File: config.mk
export PLATFORM = ihp-sg13g2
export DESIGN_NAME = lc3_decode
export DESIGN_NICKNAME = d
export VERILOG_FILES = /design/src/rtl/lc3_decode_pkg.sv /design/src/rtl/lc3_decode_ctrl_lut.sv /design/src/rtl/lc3_decode.sv
export SDC_FILE = /design/constraint.sdc
export NUM_CORES = 1
export LEC_CHECK = 0
export BUFFER_PORTS_ARGS = -buffer_cell sg13g2_buf_2
export CORE_MARGIN = 22
export CORE_UTILIZATION = 35
export DETAILED_ROUTE_END_ITERATION = 12
export GPL_ROUTABILITY_DRIVEN = 1
export SYNTH_ARGS = -nofsm -noshare
export SYNTH_HDL_FRONTEND = slang
export SYNTH_SLANG_ARGS = --single-unit
File: constraint.sdc
create_clock -name clock -period 1.5 [get_ports clock]
set_input_delay 0.075 -clock clock [delete_from_list [all_inputs] [get_ports clock]]
set_output_delay 0.075 -clock clock [all_outputs]
set_load 0.02 [all_outputs]
File: src/rtl/lc3_decode_pkg.sv
// Shared LC3 decode definitions: opcodes, E_Control field positions, writeback encodings.
// Imported by the decode RTL and by its testbench predictor.
package lc3_decode_pkg;

  typedef enum logic [3:0] {
    OP_BR   = 4'h0,
    OP_ADD  = 4'h1,
    OP_LD   = 4'h2,
    OP_ST   = 4'h3,
    OP_JSR  = 4'h4,
    OP_AND  = 4'h5,
    OP_LDR  = 4'h6,
    OP_STR  = 4'h7,
    OP_RTI  = 4'h8,
    OP_NOT  = 4'h9,
    OP_LDI  = 4'hA,
    OP_STI  = 4'hB,
    OP_JMP  = 4'hC,
    OP_RES  = 4'hD,
    OP_LEA  = 4'hE,
    OP_TRAP = 4'hF
  } opcode_t;

  // E_Control = {alu_control[1:0], pcselect1[1:0], pcselect2, op2select}
  localparam int E_ALU_HI = 5;
  localparam int E_ALU_LO = 4;
  localparam int E_PC1_HI = 3;
  localparam int E_PC1_LO = 2;
  localparam int E_PC2    = 1;
  localparam int E_OP2    = 0;

  localparam logic [1:0] ALU_ADD = 2'b00;
  localparam logic [1:0] ALU_AND = 2'b01;
  localparam logic [1:0] ALU_NOT = 2'b10;

  localparam logic [1:0] PC1_NONE = 2'b00;
  localparam logic [1:0] PC1_OFF9 = 2'b01;
  localparam logic [1:0] PC1_OFF6 = 2'b10;
  localparam logic [1:0] PC1_ZERO = 2'b11;

  localparam logic [1:0] WB_ALU = 2'b00;
  localparam logic [1:0] WB_MEM = 2'b01;
  localparam logic [1:0] WB_PC  = 2'b10;

  typedef struct packed {
    logic [5:0] e;
    logic [1:0] w;
    logic       m;
  } ctrl_t;

endpackage

File: src/rtl/lc3_decode_ctrl_lut.sv
// Combinational map from {opcode, imm flag dout[5]} to the Execute/Writeback/Memory control words.
// No state; unsupported opcodes fall through to all-zero controls.
module lc3_decode_ctrl_lut
  import lc3_decode_pkg::*;
(
  input  logic [3:0] i_opcode,
  input  logic       i_imm_flag,
  output ctrl_t      o_ctrl
);

  logic [1:0] w_alu;
  logic [1:0] w_pc1;
  logic       w_pc2;
  logic       w_op2;
  logic [1:0] w_wb;
  logic       w_mem;

  always_comb begin
    w_alu = ALU_ADD;
    w_pc1 = PC1_NONE;
    w_pc2 = 1'b0;
    w_op2 = 1'b0;
    w_wb  = WB_ALU;
    w_mem = 1'b0;
    case (opcode_t'(i_opcode))
      OP_ADD: w_op2 = ~i_imm_flag;
      OP_AND: begin
        w_alu = ALU_AND;
        w_op2 = ~i_imm_flag;
      end
      OP_NOT: w_alu = ALU_NOT;
      OP_BR, OP_ST: begin
        w_pc1 = PC1_OFF9;
        w_pc2 = 1'b1;
      end
      OP_LD: begin
        w_pc1 = PC1_OFF9;
        w_pc2 = 1'b1;
        w_wb  = WB_MEM;
      end
      OP_LDI: begin
        w_pc1 = PC1_OFF9;
        w_pc2 = 1'b1;
        w_wb  = WB_MEM;
        w_mem = 1'b1;
      end
      OP_STI: begin
        w_pc1 = PC1_OFF9;
        w_pc2 = 1'b1;
        w_mem = 1'b1;
      end
      OP_LEA: begin
        w_pc1 = PC1_OFF9;
        w_pc2 = 1'b1;
        w_wb  = WB_PC;
      end
      OP_LDR: begin
        w_pc1 = PC1_OFF6;
        w_wb  = WB_MEM;
      end
      OP_STR: w_pc1 = PC1_OFF6;
      OP_JMP: w_pc1 = PC1_ZERO;
      default: ;
    endcase
  end

  always_comb begin
    o_ctrl = '0;
    o_ctrl.e[E_ALU_HI:E_ALU_LO] = w_alu;
    o_ctrl.e[E_PC1_HI:E_PC1_LO] = w_pc1;
    o_ctrl.e[E_PC2]             = w_pc2;
    o_ctrl.e[E_OP2]             = w_op2;
    o_ctrl.w                    = w_wb;
    o_ctrl.m                    = w_mem;
  end

endmodule

File: src/rtl/lc3_decode.sv
// LC3 decode stage: registers IR, next PC and decoded controls one cycle after an enabled edge.
// enable_decode low holds every output; reset (sync, active-high) clears all and beats enable.
module lc3_decode
  import lc3_decode_pkg::*;
(
  input  logic        clock,
  input  logic        reset,
  input  logic        enable_decode,
  input  logic [15:0] dout,
  input  logic [15:0] npc_in,
  output logic [15:0] IR,
  output logic [15:0] npc_out,
  output logic [5:0]  E_Control,
  output logic [1:0]  W_Control,
  output logic        Mem_Control
);

  ctrl_t       w_ctrl;
  logic [15:0] r_ir;
  logic [15:0] r_npc;
  ctrl_t       r_ctrl;

  lc3_decode_ctrl_lut u_ctrl_lut (
    .i_opcode   (dout[15:12]),
    .i_imm_flag (dout[5]),
    .o_ctrl     (w_ctrl)
  );

  always_ff @(posedge clock) begin
    if (reset) begin
      r_ir   <= '0;
      r_npc  <= '0;
      r_ctrl <= '0;
    end else if (enable_decode) begin
      r_ir   <= dout;
      r_npc  <= npc_in;
      r_ctrl <= w_ctrl;
    end
  end

  assign IR          = r_ir;
  assign npc_out     = r_npc;
  assign E_Control   = r_ctrl.e;
  assign W_Control   = r_ctrl.w;
  assign Mem_Control = r_ctrl.m;

endmodule

File: ihp-sg13g2_excerpts/config.mk
# Some lines of ihp-sg13g2/config.mk
# A value set with ?= is a default, which the design's own settings replace.
export DONT_USE_CELLS += \
sg13g2_lgcp_1 \
sg13g2_sighold \
sg13g2_slgcp_1 \
sg13g2_dfrbp_2
export IO_PLACER_V ?= Metal2
export IO_PLACER_H ?= Metal3
export MIN_ROUTING_LAYER    ?= Metal2
export MAX_ROUTING_LAYER    ?= Metal5
File: ihp-sg13g2_excerpts/tech.lef
# Some lines of ihp-sg13g2/lef/sg13g2_tech.lef
LAYER Metal1
  TYPE ROUTING ;
  DIRECTION HORIZONTAL ;
  PITCH 0.42 ;
  WIDTH 0.16 ;
END Metal1
LAYER Metal2
  TYPE ROUTING ;
  DIRECTION VERTICAL ;
  PITCH 0.48 ;
  WIDTH 0.20 ;
END Metal2
LAYER Metal3
  TYPE ROUTING ;
  DIRECTION HORIZONTAL ;
  PITCH 0.42 ;
  WIDTH 0.20 ;
END Metal3
LAYER Metal4
  TYPE ROUTING ;
  DIRECTION VERTICAL ;
  PITCH 0.48 ;
  WIDTH 0.20 ;
END Metal4
LAYER Metal5
  TYPE ROUTING ;
  DIRECTION HORIZONTAL ;
  PITCH 0.42 ;
  WIDTH 0.20 ;
END Metal5
# Some lines of ihp-sg13g2/lef/sg13g2_stdcell.lef
SITE CoreSite
  CLASS CORE ;
  SIZE 0.48 BY 3.78 ;
END CoreSite
File: ihp-sg13g2_excerpts/setRC.tcl
# Some lines of ihp-sg13g2/setRC.tcl
# kohm/um and pF/um, for estimates until the routed wires are extracted.
set_layer_rc -layer Metal2 -resistance 2.53519E-03 -capacitance 1.69121E-04
set_layer_rc -layer Metal3 -resistance 1.54329E-03 -capacitance 1.82832E-04
set_layer_rc -layer Metal4 -resistance 6.31424E-04 -capacitance 1.66454E-04
set_layer_rc -layer Metal5 -resistance 6.84051E-04 -capacitance 8.57431E-05
set_wire_rc -signal -resistance 2.07259E-03 -capacitance 1.73072E-04
set_wire_rc -clock -resistance 2.48603E-03 -capacitance 1.44812E-04
File: ihp-sg13g2_excerpts/cells.lib
/* Parts of the Liberty data used for synthesis and timing (excerpt, values as in the source). It
   holds, for a selection of cell families, the type with the most total area after synthesis (run
   1). Some cells of the worst setup path after synthesis (run 1) are included. Delay tables are
   given for some arcs of that path. Where several tables fit an arc's edges, the slowest sets its
   delay; tables that set no delay on this path are left out. Everything else is left out. */
/* ihp-sg13g2/lib/sg13g2_stdcell_typ_1p20V_25C.lib */
library (sg13g2_stdcell_typ_1p20V_25C) {
  delay_model : table_lookup;
  capacitive_load_unit (1,pf);
  leakage_power_unit : "1pW";
  time_unit : "1ns";
  voltage_unit : "1V";
  nom_temperature : 25;
  nom_voltage : 1.2;
  operating_conditions (sg13g2_stdcell_typ_1p20V_25C) {
    process : 1;
    temperature : 25;
    voltage : 1.2;
  }
  lu_table_template (TIMING_DELAY_7x7ds1) {
    variable_1 : input_net_transition;
    variable_2 : total_output_net_capacitance;
  }
  cell (sg13g2_a21oi_1) {
    area : 9.072;
    cell_leakage_power : 114.477;
    pin (Y) {
      direction : "output";
      function : "!((A1*A2)+B1)";
    }
    pin (A1) {
      direction : "input";
      capacitance : 0.00301392;
      rise_capacitance : 0.00298592;
      fall_capacitance : 0.00304192;
    }
    pin (A2) {
      direction : "input";
      capacitance : 0.00304949;
      rise_capacitance : 0.00309582;
      fall_capacitance : 0.00300316;
    }
    pin (B1) {
      direction : "input";
      capacitance : 0.00287829;
      rise_capacitance : 0.0029488;
      fall_capacitance : 0.00280779;
    }
  }
  cell (sg13g2_a221oi_1) {
    area : 14.5152;
    pin (Y) {
      direction : "output";
      function : "!((A1*A2)+(B1*B2)+C1)";
      timing () {
        related_pin : "A2";
        timing_sense : negative_unate;
        timing_type : combinational;
        when : "(A1 * B1 * !B2 * !C1)";
        cell_rise (TIMING_DELAY_7x7ds1) {
          index_1 ("0.0186, 0.0966, 0.174, 0.3294, 0.6408, 1.263, 2.5074");
          index_2 ("0.001, 0.0234, 0.039, 0.0648, 0.108, 0.18, 0.3");
          values ( \
            "0.118621, 0.318279, 0.455509, 0.682144, 1.06126, 1.69295, 2.74547", \
            "0.148888, 0.349803, 0.48724, 0.714417, 1.09371, 1.72585, 2.77782", \
            "0.16945, 0.373222, 0.510878, 0.738071, 1.11769, 1.74922, 2.80309", \
            "0.200227, 0.415539, 0.554807, 0.782205, 1.16219, 1.79458, 2.84683", \
            "0.241427, 0.486626, 0.633852, 0.867223, 1.24912, 1.88153, 2.93511", \
            "0.2868, 0.592015, 0.759565, 1.01333, 1.41199, 2.05194, 3.10514", \
            "0.339234, 0.742133, 0.949066, 1.24206, 1.68704, 2.36914, 3.44898" \
          );
        }
      }
    }
    pin (A1) {
      direction : "input";
      capacitance : 0.00296655;
      rise_capacitance : 0.00294125;
      fall_capacitance : 0.00299185;
    }
    pin (A2) {
      direction : "input";
      capacitance : 0.00300247;
      rise_capacitance : 0.00305076;
      fall_capacitance : 0.00295419;
    }
    pin (B1) {
      direction : "input";
      capacitance : 0.00292453;
      rise_capacitance : 0.00291621;
      fall_capacitance : 0.00293285;
    }
    pin (B2) {
      direction : "input";
      capacitance : 0.00302059;
      rise_capacitance : 0.00308525;
      fall_capacitance : 0.00295594;
    }
    pin (C1) {
      direction : "input";
      capacitance : 0.0028559;
      rise_capacitance : 0.00293337;
      fall_capacitance : 0.00277843;
    }
  }
  cell (sg13g2_buf_8) {
    area : 23.5872;
    cell_leakage_power : 692.69;
    pin (X) {
      direction : "output";
      function : "A";
    }
    pin (A) {
      direction : "input";
      capacitance : 0.00856578;
      rise_capacitance : 0.00870885;
      fall_capacitance : 0.00842272;
    }
  }
  cell (sg13g2_dfrbpq_1) {
    area : 48.9888;
    cell_leakage_power : 510.516;
    pin (Q) {
      direction : "output";
      function : "IQ";
      timing () {
        related_pin : "CLK";
        timing_sense : non_unate;
        timing_type : rising_edge;
        cell_rise (TIMING_DELAY_7x7ds1) {
          index_1 ("0.0186, 0.0966, 0.174, 0.3294, 0.6408, 1.263, 2.5074");
          index_2 ("0.001, 0.0234, 0.039, 0.0648, 0.108, 0.18, 0.3");
          values ( \
            "0.156312, 0.221556, 0.264872, 0.336742, 0.456284, 0.655461, 0.98727", \
            "0.193883, 0.259702, 0.303134, 0.374646, 0.494267, 0.693571, 1.02603", \
            "0.219552, 0.28525, 0.328671, 0.400172, 0.519756, 0.718981, 1.05283", \
            "0.258003, 0.323679, 0.367198, 0.438686, 0.558207, 0.75734, 1.0894", \
            "0.313349, 0.378983, 0.422406, 0.494019, 0.613563, 0.812697, 1.14462", \
            "0.389671, 0.455303, 0.498808, 0.570266, 0.689911, 0.889149, 1.22102", \
            "0.492522, 0.55849, 0.601935, 0.673454, 0.793027, 0.992345, 1.32417" \
          );
        }
      }
    }
    pin (CLK) {
      direction : "input";
      capacitance : 0.00276968;
      rise_capacitance : 0.00296935;
      fall_capacitance : 0.00253673;
    }
    pin (D) {
      direction : "input";
      capacitance : 0.00141962;
      rise_capacitance : 0.00140953;
      fall_capacitance : 0.00142972;
    }
    pin (RESET_B) {
      direction : "input";
      capacitance : 0.00508666;
      rise_capacitance : 0.00509659;
      fall_capacitance : 0.00507838;
    }
    ff (IQ,IQN) {
      clear : "RESET_B'";
      clocked_on : "CLK";
      next_state : "D";
    }
  }
  cell (sg13g2_nand2_1) {
    area : 7.2576;
    cell_leakage_power : 81.2456;
    pin (Y) {
      direction : "output";
      function : "!(A*B)";
    }
    pin (A) {
      direction : "input";
      capacitance : 0.00288593;
      rise_capacitance : 0.00292764;
      fall_capacitance : 0.00284422;
    }
    pin (B) {
      direction : "input";
      capacitance : 0.00297812;
      rise_capacitance : 0.00309603;
      fall_capacitance : 0.0028602;
    }
  }
  cell (sg13g2_nand2_2) {
    area : 10.8864;
    pin (Y) {
      direction : "output";
      function : "!(A*B)";
      timing () {
        related_pin : "B";
        timing_sense : negative_unate;
        timing_type : combinational;
        cell_fall (TIMING_DELAY_7x7ds1) {
          index_1 ("0.0186, 0.0966, 0.174, 0.3294, 0.6408, 1.263, 2.5074");
          index_2 ("0.001, 0.0468, 0.078, 0.1296, 0.216, 0.36, 0.6");
          values ( \
            "0.0335398, 0.133185, 0.199677, 0.309473, 0.493418, 0.799786, 1.31017", \
            "0.0573555, 0.170153, 0.237361, 0.347459, 0.53152, 0.838136, 1.34871", \
            "0.0707263, 0.201703, 0.271956, 0.383336, 0.567648, 0.874229, 1.38559", \
            "0.0874377, 0.253501, 0.332187, 0.450887, 0.638709, 0.946017, 1.45676", \
            "0.109149, 0.33448, 0.431088, 0.567201, 0.771483, 1.08904, 1.60204", \
            "0.141235, 0.454795, 0.580609, 0.752435, 0.993675, 1.34648, 1.8855", \
            "0.190172, 0.620193, 0.797667, 1.02807, 1.33693, 1.76615, 2.37824" \
          );
        }
      }
    }
    pin (A) {
      direction : "input";
      capacitance : 0.00559162;
      rise_capacitance : 0.00568422;
      fall_capacitance : 0.00549903;
    }
    pin (B) {
      direction : "input";
      capacitance : 0.00571313;
      rise_capacitance : 0.00595231;
      fall_capacitance : 0.00547395;
    }
  }
  cell (sg13g2_nor2b_2) {
    area : 12.7008;
    cell_leakage_power : 219.031;
    pin (Y) {
      direction : "output";
      function : "!(A+!B_N)";
    }
    pin (A) {
      direction : "input";
      capacitance : 0.00567165;
      rise_capacitance : 0.00582798;
      fall_capacitance : 0.00551533;
    }
    pin (B_N) {
      direction : "input";
      capacitance : 0.00268047;
      rise_capacitance : 0.00272502;
      fall_capacitance : 0.00263592;
    }
  }
}
== Word-level counts from Yosys, hierarchy flattened ==
Cells that the tools add are included.

* Logic and storage cells: 29
* Output and inout port bits: 41
* Input port bits: 35
* Register bits after elaboration: 41

* Multiplexer cells: 6
* Bitwise gates (word level): 1
* Reductions and logical operators: 6
* Eq/ne operators: 11

{| class="wikitable"
|+ Operator list
! cell !! count
|-
| == test 4 bit (second input constant) || 5
|-
| == test 4 x 3 -> 1 bit (second input constant) || 3
|-
| == test 4 x 2 -> 1 bit (second input constant) || 2
|-
| case mux 2 bit (2 select lines) || 2
|-
| case mux 2 bit (3 select lines) || 1
|-
| OR reduction 2 bit || 3
|-
| OR reduction 6 bit || 1
|-
| == test 4 x 1 -> 1 bit (second input constant) || 1
|-
| zero test 4 bit || 1
|-
| two-way mux 1 bit || 3
|-
| OR reduction 3 bit || 1
|-
| inverter 1 bit || 1
|}

== Logic depth before layout (Yosys ltp) ==
Gate-level depths: netlist (run 1).

* Depth in word-level cells: 3
* Gate-level depth with buffers: 5
* Gate-level depth less buffers: 3

== Hierarchy ==
From an unflattened synthesis (run 1), not the netlist that was laid out.

* Cell total of the unflattened synthesis: 202
* Area, all modules: 3,853.8 um^2

{| class="wikitable"
|+ By module, submodules not included
! module !! cells an instance !! area an instance (um^2) !! times used
|-
| lc3_decode || 179 || 3,641.5 || 1
|-
| lc3_decode_ctrl_lut || 23 || 212.3 || 1
|}

== Worst setup path before layout (run 1) ==
Ideal clock, no wire load.

* Path kind: reg-to-reg
* Start point: reg E_Control[3] (netlist name)
* End point: reg r_ctrl (netlist bit E_Control[3])
* Slack: 949 ps
* Stages on the path, launching flop included: 3
* Arrival time: 412 ps
* Clock period less this slack: 551 ps
* Buffers on the path: 0
* Setup time: 138 ps
* Required time: 1,362 ps
* Cell sequence: dfrbpq_1 -> nand2_2 -> a221oi_1

{| class="wikitable"
|+ RTL lines
! what !! RTL line !! source
|-
| end signal, assigned || lc3_decode.sv:37 || <nowiki>r_ctrl <= w_ctrl;</nowiki>
|-
| end, declared || lc3_decode.sv:21 || <nowiki>ctrl_t r_ctrl;</nowiki>
|}

== Worst setup path in the final report (run 1) ==
* Start point: reg r_ctrl (netlist bit W_Control[1])
* End point: out W_Control[1]

{| class="wikitable"
|+ RTL lines
! what !! RTL line !! source
|-
| end, declared || lc3_decode.sv:14 || <nowiki>output logic [1:0] W_Control,</nowiki>
|}

No word-level cell between the ends.

== Cells and area after synthesis (run 1), for the excerpt's cell types ==
{| class="wikitable"
|+ Instances and area
! library cell !! count !! area (um^2)
|-
| dfrbpq_1 || 41 || 2,008.5
|-
| nand2_1 || 70 || 508.0
|-
| a21oi_1 || 41 || 372.0
|-
| buf_8 || 4 || 94.3
|-
| nor2b_2 || 3 || 38.1
|-
| nand2_2 || 2 || 21.8
|-
| a221oi_1 || 1 || 14.5
|-
| types not in the excerpt (16) || 29 || 328.4
|-
| all cells || 191 || 3,385.7
|}

== Slew, load and delay along the worst setup path after synthesis (run 1) ==
Ideal clock, no wire load.

* Path kind: reg-to-reg
* Clock arrival at the launching flip-flop: 0.0000 ns

{| class="wikitable"
|+ Arcs
! library cell !! pins !! edges !! slew at the input (ns) !! output load (pF) !! arc delay (ns) !! output arrival (ns)
|-
| dfrbpq_1 || CLK -> Q || rise -> rise || 0.0000 || 0.0260 || 0.2195 || 0.2195
|-
| nand2_2 || B -> Y || rise -> fall || 0.1134 || 0.0030 || 0.0652 || 0.2848
|-
| a221oi_1 || A2 -> Y || fall -> rise || 0.0322 || 0.0014 || 0.1276 || 0.4123
|}

* Arrival time: 0.4123 ns
* Required time: 1.3617 ns
* Slack: 0.9494 ns

==> qor.csv, run 1 <==
stage;metric;value;unit
yosys;synth_most_common_cell;nand2_1;
critical_path;r2r-start;E_Control[3]$_SDFFE_PP0P_;
layout;layout-drive-gt1-share;27.7;%
clocking;h-tree-depth;3;
route;vias_per_cell;4.80;
layout;num-nets-final;359;
sta;finalClockSkew;0;ns
pwr;p_total;2.25;mW
clocking;root_buffer;buf_4;
route;first_pass_iters;4;
yosys;syn_inst;191;
worst_hold_path;hold_end;npc_out[12]$_SDFFE_PP0P_;
grt;antenna_found_initial;0;
floorplanning;pin_count;76;
yosys;yosys.cell_types.count;23;
yosys;seq_area_frac_synth;59.3;%
worst_hold_path;hold_depth;3;
critical_path;arrival;0.54;ns
layout;multi_input_area;0.00111;mm²
layout;regArea;0.00201;mm²
placement;io_buffers;75;
critical_path;cp-end-kind;primary output;
critical_path;rr_worst_depth;2;
grt;grt_first_pass_wirelength;10800;µm
critical_path;crit_family;flip-flops;
critical_path;critPathLaunchType;flop;
clocking;cts_sinks;41;
sta;hold_viol;0;
floorplanning;fp.dieW;142;µm
yosys;synth_flop_cell;dfrbpq_1;
sta;finalSetupViolations;0;
critical_path;required;1.42;ns
placement;dp_cells;310;
worst_hold_path;min_from;npc_in[12];
grt;grt_pass1_vias;1595;
grt;overflow;0;
critical_path;worstSetupStartpoint;W_Control[1]$_SDFFE_PP0P_;
floorplanning;dieHeight;142;µm
yosys;syn_avg_cell_area;17.7;µm²
critical_path;crit_type;flop to primary output;
route;drt_iter0_markers;76;
clocking;clkLatencyLatePin;0.23;ns
yosys;synth_area_leader_cell;dfrbpq_1;
floorplanning;dieArea;0.0203;mm²
sta;max_freq;1630;MHz
yosys;yosys_warnings;1;
layout;fillers;570;
clocking;cts_tree;built;
clocking;cts.clk_slew.worst_paths;0.05;ns
floorplanning;initial_core_util;36.6;%
sta;max-slew-margin-rel;93.2;%
floorplanning;coreArea;0.00925;mm²
route;wl_per_cell;22.5;µm
sta;final_max_slew_viol_count;0;
sta;min_period;0.615;ns
route;dr_total_vias;1580;
sta;tns;0;ns
clocking;cts_buffers;9;
worst_hold_path;hold_path_class;input pin to flop;
sta;worst_slew_pin_slew;0.171;ns
grt;groute.usage.overall;5.12;%
placement;dp_hpwl;5970;µm
pwr;ir_drop;5500;µV
layout;syn2layout_area_growth;32.2;%
critical_path;crit_fanout;2;
critical_path;r2r-end;E_Control[3]$_SDFFE_PP0P_;
layout;instances_no_fill;329;
yosys;synth_top_area_share;59.3;%
outcome;status;finished, final reports clean;
job;maxCapViolCount;0;
clocking;ctsLongestPathBuffers;2;
yosys;synth_common_cells;70 x nand2_1, 41 x a21oi_1, 41 x dfrbpq_1;
yosys;ys_ff_latch;41;
route;drt_wl_total;7400;µm
yosys;syn_area;0.00339;mm²
critical_path;r2r_slack;0.98;ns
route;drc_errors;0;
yosys;synth_area_leaders;dfrbpq_1 59%, nand2_1 15%, a21oi_1 11%;
critical_path;cpPeakStageDelay;0.20;ns
sta;holdWs;0.0147;ns
floorplanning;rows;25;
critical_path;cpMaxStageDelayCell;dfrbpq_1;
sta;finalCritPeriodShare;41.0;%
pwr;p_leak;316;nW
layout;antenna_cells;0;
placement;place_congestion;0.496;
sta;drv_fanout;0;
critical_path;cp_cell_sequence;buf_2;
floorplanning;n_tap_cell;0;
route;ant_nets;0;
pwr;p_per_area;503;mW/mm²
critical_path;crit_buf_inv;1;
grt;grt_max_degree;9;
sta;rsz0062_at_grt;no;
stage by stage:
step | util (%) | setup slack [ns] | area, µm²
6_report | 48.4 | 0.885 | 4480
5_1_grt | 48.4 | 0.829 | 4480
4_1_cts | 47.8 | 0.860 | 4430
3_5_place_dp | 46.0 | 0.643 | 4260
3_3_place_gp | 46.0 | 0.681 | 4260
2_1_floorplan | - | 0.949 | 3680
routing by layer:
| metal | vias to the layer above | global-route usage, % | wire length (µm) |
|---|---|---|---|
| Metal3 | 16 | 7.30 | 3040 |
| Metal2 | 680 | 14.0 | 4270 |
| Metal1 | 884 | - | - |
| Metal5 | - | 0 | 0 |
| Metal4 | 0 | 0 | 88 |
registers in the layout, indices dropped and copies added, names as in the netlist:
signal / cells
W_Control: 2
Mem_Control: 1
E_Control: 6
IR: 16
npc_out: 16
how the worst max path moves through the flow:
stage / endpoint / depth (start not counted)
2_1_floorplan: E_Control[3]$_SDFFE_PP0P_ / 2
3_3_place_gp: npc_out[8]$_SDFFE_PP0P_ / 5
6_report: W_Control[1] / 1
3_5_place_dp: npc_out[13]$_SDFFE_PP0P_ / 5
5_1_grt: npc_out[13]$_SDFFE_PP0P_ / 5
4_1_cts: W_Control[1] / 1
cells by family (layout without fill, tap and decap cells):
logic type | count (synthesis) | after routing | share of synthesized area [%]
DFF | 41 | 41 | 59.3
AOI/OAI and AO/OA | 45 | 45 | 12.2
buffers and inverters | 17 | 115 | 7.61
and+or+nand+nor | 86 | 86 | 20.1
muxes | 1 | 1 | 0.536
other | 1 | 41 | 0.214
power breakdown:
part / total [mW] / switching (mW) / internal [mW]
Combinational: 0.208 / 0.122 / 0.0860
Clock: 0.494 / 0.260 / 0.234
Sequential: 1.55 / 0.0149 / 1.53
area by class of cell:
cell class,count,share of cell area (%)
tie,41,6.65
inverter,3,0.649
timing repair buffer,96,19.2
multi-input combinational,132,24.8
clock buffer,9,2.92
sequential,41,44.9
clock inverter,7,0.851
placed cells by master, fill, tap and decap left out:
| cell type | n |
|---|---|
| buf_2 | 75 |
| nand2_1 | 70 |
| dfrbpq_1 | 41 |
| tiehi | 41 |
| a21oi_1 | 41 |
| buf_1 | 18 |
| inv_1 | 9 |
| buf_4 | 9 |
| nand3_1 | 4 |
| nor2b_2 | 3 |
| o21ai_1 | 3 |
| dlygate4sd3_1 | 3 |
| nand2_2 | 2 |
| nand3b_1 | 2 |
| inv_8 | 1 |
| nor2b_1 | 1 |
| nand2b_2 | 1 |
| mux2_1 | 1 |
| a221oi_1 | 1 |
| nor2_1 | 1 |
| and2_1 | 1 |
| nand4_1 | 1 |
repair_timing:
item	CTS	global route
hold endpoints to repair	0	3
setup buffers	0	0
gates resized for setup	0	0
hold buffers	0	3
No activity file was read; power rests on OpenSTA's default activity.
==> run 2, diff against run 1 <==
Clock period 1.5 ns to 0.8 ns, I/O delays scaled along.
==> run 2 against run 1 <==
  * Worst hold slack gained 0.024 ns
  * Clock power up 85%
  * Total power grew 91%
  * Critical path depth up 4
  * Die area stayed put
  * Global-route usage up 0.14 points
  * Flip-flop and latch count did not move
  * Non-clock buffer count grew 29
  * Setup slack got worse by 0.81 ns
==> qor.csv, run 2 (synthesis results as in run 1) <==
stage;metric;value;unit;change
sta;max-slew-margin-rel;93.4;%;+0.18 points
layout;fillers;541;;-5.1%
route;wl_per_cell;21.0;µm;-6.5%
critical_path;cp-end-kind;flop;;
floorplanning;dieArea;0.0203;mm²;unchanged
placement;dp_slack;0.106;ns;-0.538 ns
sta;setup_ws;0.0795;ns;-0.806 ns
placement;dp_hpwl;5900;µm;-1.2%
layout;syn2layout_area_growth;46.8;%;
route;first_pass_iters;4;;unchanged
critical_path;crit_fanout;7;;+5
layout;multi_input_area;0.00111;mm²;unchanged
critical_path;required;0.90;ns;-0.52 ns
outcome;status;finished, final reports clean;;
floorplanning;n_tap_cell;0;;unchanged
critical_path;cpMostUsedCell;buf_2;;
clocking;clkLatencyLatePin;0.22;ns;about the same
clocking;post_cts_resized;0;;unchanged
layout;regArea;0.00201;mm²;unchanged
sta;max_freq;1390;MHz;
critical_path;critPathLaunchType;input pin;;
worst_hold_path;hold_path_class;input pin to flop;;
floorplanning;coreArea;0.00925;mm²;unchanged
route;dr_wl_metal3;3000;µm;-1.3%
critical_path;cpPeakStageDelay;0.36;ns;+0.16 ns
placement;place_congestion;0.499;;+0.63%
critical_path;arrival;0.82;ns;+0.28 ns
route;drt_iter0_markers;53;;-30%
sta;min_period;0.721;ns;
route;dr_total_vias;1651;;+4.5%
layout;antenna_cells;0;;unchanged
sta;finalSetupViolations;0;;unchanged
floorplanning;fp.dieW;142;µm;unchanged
critical_path;r2r_slack;0.27;ns;-0.71 ns
grt;grt_pass1_vias;1747;;+9.5%
layout;num-nets-final;388;;+8.1%
critical_path;r2r-start;E_Control[3]$_SDFFE_PP0P_;;
critical_path;crit_type;input pin to flop;;
clocking;cts_tree;built;;
clocking;h-tree-depth;3;;unchanged
clocking;cts.clk_slew.worst_paths;0.04;ns;about the same
clocking;root_buffer;buf_4;;
floorplanning;dieHeight;142;µm;unchanged
critical_path;endpoint;npc_out[0]$_SDFFE_PP0P_;;
critical_path;worstSetupStartpoint;reset;;
sta;hold_viol;0;;unchanged
route;metal4_length;77;µm;-13%
pwr;p_total;4.31;mW;+91%
floorplanning;rows;25;;unchanged
floorplanning;pin_count;76;;unchanged
placement;io_buffers;75;;unchanged
floorplanning;initial_core_util;36.6;%;unchanged
pwr;ir_drop;10500;µV;+91%
critical_path;cp_cell_sequence;dlygate4sd3_1, buf_2, buf_2, buf_1, a21oi_1;;
route;vias_per_cell;4.61;;-4.0%
grt;antenna_found_initial;0;;unchanged
critical_path;cpMaxStageDelayCell;dlygate4sd3_1;;
layout;final_common_cell;buf_2;;
grt;grt_first_pass_wirelength;11500;µm;+6.1%
layout;final_cell_mix;80 x buf_2, 70 x nand2_1, 41 x dfrbpq_1, 41 x tiehi, 41 x a21oi_1;;
sta;finalCritPeriodShare;90.1;%;
route;drt_wl_total;7520;µm;+1.7%
route;ant_nets;0;;unchanged
sta;worst_slew_pin_slew;0.166;ns;-0.00463 ns
sta;rsz0062_at_grt;no;;
route;drc_errors;0;;unchanged
pwr;p_per_area;867;mW/mm²;+72%
clocking;cts_sinks;41;;unchanged
pwr;p_leak;296;nW;-6.4%
grt;groute.usage.overall;5.26;%;+0.14 points
job;maxCapViolCount;0;;unchanged
sta;tns;0;ns;unchanged
grt;grt_max_degree;9;;unchanged
critical_path;r2r-end;E_Control[3]$_SDFFE_PP0P_;;
sta;finalClockSkew;0;ns;unchanged
layout;layout-drive-gt1-share;27.9;%;+0.27 points
sta;final_max_slew_viol_count;0;;unchanged
route;wl_metal2;4450;µm;+4.2%
sta;drv_fanout;0;;unchanged
critical_path;rr_worst_depth;2;;unchanged
clocking;cts_buffers;9;;unchanged
grt;overflow;0;;unchanged
clocking;ctsLongestPathBuffers;2;;unchanged
## run 2: layout make-up
cell class	count	area share (%)
inverter	3	0.584
tie	41	5.99
sequential	41	40.4
clock inverter	7	0.767
timing repair buffer	125	27.2
clock buffer	9	2.63
multi-input combinational	132	22.4
## run 2: worst min path at each step
stage,start,end,slack [ns],cells past startpoint
global route,dout[13],IR[13]$_SDFFE_PP0P_,0.02,3
detailed placement,npc_in[8],npc_out[8]$_SDFFE_PP0P_,0.21,3
finish,dout[13],IR[13]$_SDFFE_PP0P_,0.04,3
CTS,dout[13],IR[13]$_SDFFE_PP0P_,0.03,3
floorplan,npc_in[8],npc_out[8]$_SDFFE_PP0P_,0.14,2
global placement,npc_in[8],npc_out[8]$_SDFFE_PP0P_,0.21,3
## run 2: through the flow
stage                     std cells  area [µm²]  hold slack [ns]  util (%)
final                           358        4970           0.0390      53.7
after global routing            358        4970           0.0239      53.7
after CTS                       358        4970           0.0279      53.7
after detailed placement        313        4330            0.215      46.8
after global placement          313        4330            0.210      46.8
after floorplan                 231        3680            0.143         -
## run 2: where the power goes
part / internal, mW / switching [mW]
clock network: 0.439 / 0.477
registers: 2.88 / 0.0294
logic: 0.243 / 0.241
## run 2: per-layer routing
layer,vias up,part of all wire (%),GRT usage (%)
Metal2,701,59,14.8
Metal3,8,40,7.21
Metal1,942,-,-
Metal5,-,0,0
Metal4,0,1.0,0
## run 2: repair_timing
item / 4_1_cts / 5_1_grt
setup buffers: 0 / 0
hold endpoints to repair: 30 / 0
hold buffers: 29 / 0
## run 2: critical path: cells and delay by family
kind / cells / cell delay [ns]
buffers and inverters: 4 / 0.69
AO/OA/AOI/OAI: 1 / 0.09
==> run 3, diff against run 2 <==
Settings changed: REMOVE_ABC_BUFFERS from default to 1, SETUP_SLACK_MARGIN from default to 0.15.
==> run 3 against run 2 <==
  * Die area is the same
  * Largest cell class unchanged
  * Sequential share of layout area shrank 0.38 points
  * Critical endpoint is now E_Control[3]
  * Global-route usage grew 0.35 points
  * Largest power group unchanged
  * Critical path depth shrank 4
  * Core utilization grew 0.51 points
  * First-iteration DRC count grew 53%
==> qor.csv, run 3 (synthesis results as in run 1) <==
stage;metric;value;unit;change
layout;instances_no_fill;360;;+0.56%
route;drc_errors;0;;unchanged
route;dr_total_vias;1720;;+4.2%
worst_hold_path;hold_path_class;input pin to flop;;
critical_path;cp-end-kind;primary output;;
route;drt_iter0_markers;81;;+53%
route;ant_nets;0;;unchanged
critical_path;critPathLaunchType;flop;;
critical_path;crit_family;flip-flops;;
clocking;root_buffer;buf_4;;
sta;max-slew-margin-rel;93.4;%;about the same
critical_path;cpPeakStageDelay;0.20;ns;-0.16 ns
sta;rsz0062_at_grt;no;;
clocking;post_cts_resized;0;;unchanged
floorplanning;coreArea;0.00925;mm²;unchanged
critical_path;crit_fanout;2;;-5
sta;tns;0;ns;unchanged
sta;finalClockSkew;0;ns;unchanged
pwr;p_per_area;865;mW/mm²;-0.13%
grt;groute.usage.overall;5.62;%;+0.35 points
sta;max_freq;1740;MHz;+25%
layout;post-route-util;54.2;%;+0.51 points
clocking;cts_sinks;41;;unchanged
route;vias_per_cell;4.78;;+3.6%
grt;grt_first_pass_wirelength;12200;µm;+6.2%
clocking;h-tree-depth;3;;unchanged
critical_path;arrival;0.54;ns;-0.28 ns
layout;final_cell_mix;78 x buf_2, 70 x nand2_1, 41 x dfrbpq_1, 41 x tiehi, 41 x a21oi_1;;
floorplanning;rows;25;;unchanged
sta;hold_viol;0;;unchanged
grt;antenna_found_initial;0;;unchanged
clocking;clkLatencyLatePin;0.22;ns;about the same
floorplanning;dieArea;0.0203;mm²;unchanged
grt;grt_max_degree;9;;unchanged
layout;syn2layout_area_growth;48.2;%;
critical_path;crit_buf_inv;1;;-3
outcome;status;finished, final reports clean;;
clocking;ctsLongestPathBuffers;2;;unchanged
floorplanning;pin_count;76;;unchanged
critical_path;cp_cell_sequence;buf_2;;
pwr;ir_drop;6900;µV;-34%
floorplanning;n_tap_cell;0;;unchanged
clocking;cts_tree;built;;
route;wl_per_cell;22.5;µm;+7.0%
route;drt_wl_total;8100;µm;+7.6%
placement;place_congestion;0.538;;+7.9%
layout;regArea;0.00201;mm²;unchanged
clocking;cts_buffers;9;;unchanged
floorplanning;initial_core_util;36.6;%;unchanged
placement;dp_hpwl;6180;µm;+4.8%
sta;finalSetupViolations;0;;unchanged
placement;io_buffers;75;;unchanged
sta;drv_fanout;0;;unchanged
sta;min_period;0.576;ns;-0.145 ns
layout;fillers;552;;+2.0%
layout;multi_input_area;0.00111;mm²;unchanged
critical_path;cpMaxStageDelayCell;dfrbpq_1;;
layout;antenna_cells;0;;unchanged
route;first_pass_iters;4;;unchanged
floorplanning;fp.dieW;142;µm;unchanged
layout;layout-drive-gt1-share;27.2;%;-0.71 points
critical_path;crit_type;flop to primary output;;
placement;dp_cells;314;;+0.32%
clocking;cts.clk_slew.worst_paths;0.05;ns;about the same
layout;num-nets-final;390;;+0.52%
floorplanning;dieHeight;142;µm;unchanged
grt;overflow;0;;unchanged
layout;final_common_cell;buf_2;;
job;maxCapViolCount;0;;unchanged
pwr;p_leak;292;nW;-1.3%
sta;worst_slew_pin_slew;0.165;ns;-0.000964 ns
sta;final_max_slew_viol_count;0;;unchanged
grt;grt_pass1_vias;1877;;+7.4%
sta;finalCritPeriodShare;72.0;%;-18 points
critical_path;required;0.76;ns;-0.14 ns
[run 3: cell types whose count changed in the layout (fill, tap and decap cells not counted)]
cell | before | now
buf_1 | 12 | 15
buf_4 | 12 | 9
buf_8 | 1 | 4
buf_2 | 80 | 78
dlygate4sd3_1 | 29 | 30
[run 3: cell type report]
class | instances | share of cell area (%)
sequential | 41 | 40.0
timing repair buffer | 127 | 27.9
clock inverter | 7 | 0.759
tie | 41 | 5.93
inverter | 3 | 0.579
multi-input combinational | 132 | 22.2
clock buffer | 9 | 2.60
[run 3: report_power, final]
group / switching [mW] / internal, mW
Clock: 0.491 / 0.440
Sequential: 0.0301 / 2.88
Combinational: 0.252 / 0.252
Total: 0.773 / 3.57
[run 3: final timing paths]
kind                             startpoint                   endpoint  slack (ns)  cells past startpoint
hold reg to reg     npc_out[8]$_SDFFE_PP0P_    npc_out[8]$_SDFFE_PP0P_        0.30                      2
hold / removal                     dout[13]        IR[13]$_SDFFE_PP0P_        0.03                      3
setup / recovery  E_Control[3]$_SDFFE_PP0P_               E_Control[3]        0.22                      1
setup reg to reg  E_Control[3]$_SDFFE_PP0P_  E_Control[3]$_SDFFE_PP0P_        0.28                      2
[run 3: routing by layer]
layer / vias up / GRT usage, % / routed length, µm
Metal1: 950 / - / -
Metal2: 754 / 14.1 / 4380
Metal3: 16 / 8.96 / 3650
Metal4: 0 / 0 / 69
Metal5: - / 0 / 0
[run 3: metrics by stage]
stage                     area (µm²)  total power [mW]  hold WS (ns)  worst slack (ns)
after floorplan                 3450              3.10        0.0927             0.250
after global placement          4360              3.35         0.213             0.119
after detailed placement        4360              3.35         0.216            0.0847
after CTS                       4980              4.37       0.00480             0.208
after global routing            5020              4.50        0.0363             0.183
final                           5020              4.34        0.0346             0.224
[run 3: tightest hold or removal path: cells and delay by family]
kind | cells | cell delay, ns
AOI/OAI and AO/OA | 1 | 0.05
buffers and inverters | 1 | 0.09
and+or+nand+nor | 1 | 0.05
[run 3: repair_timing]
item / 4_1_cts / 5_1_grt
hold buffers: 28 / 2
setup buffers: 0 / 0
endpoints found under the hold margin: 28 / 3
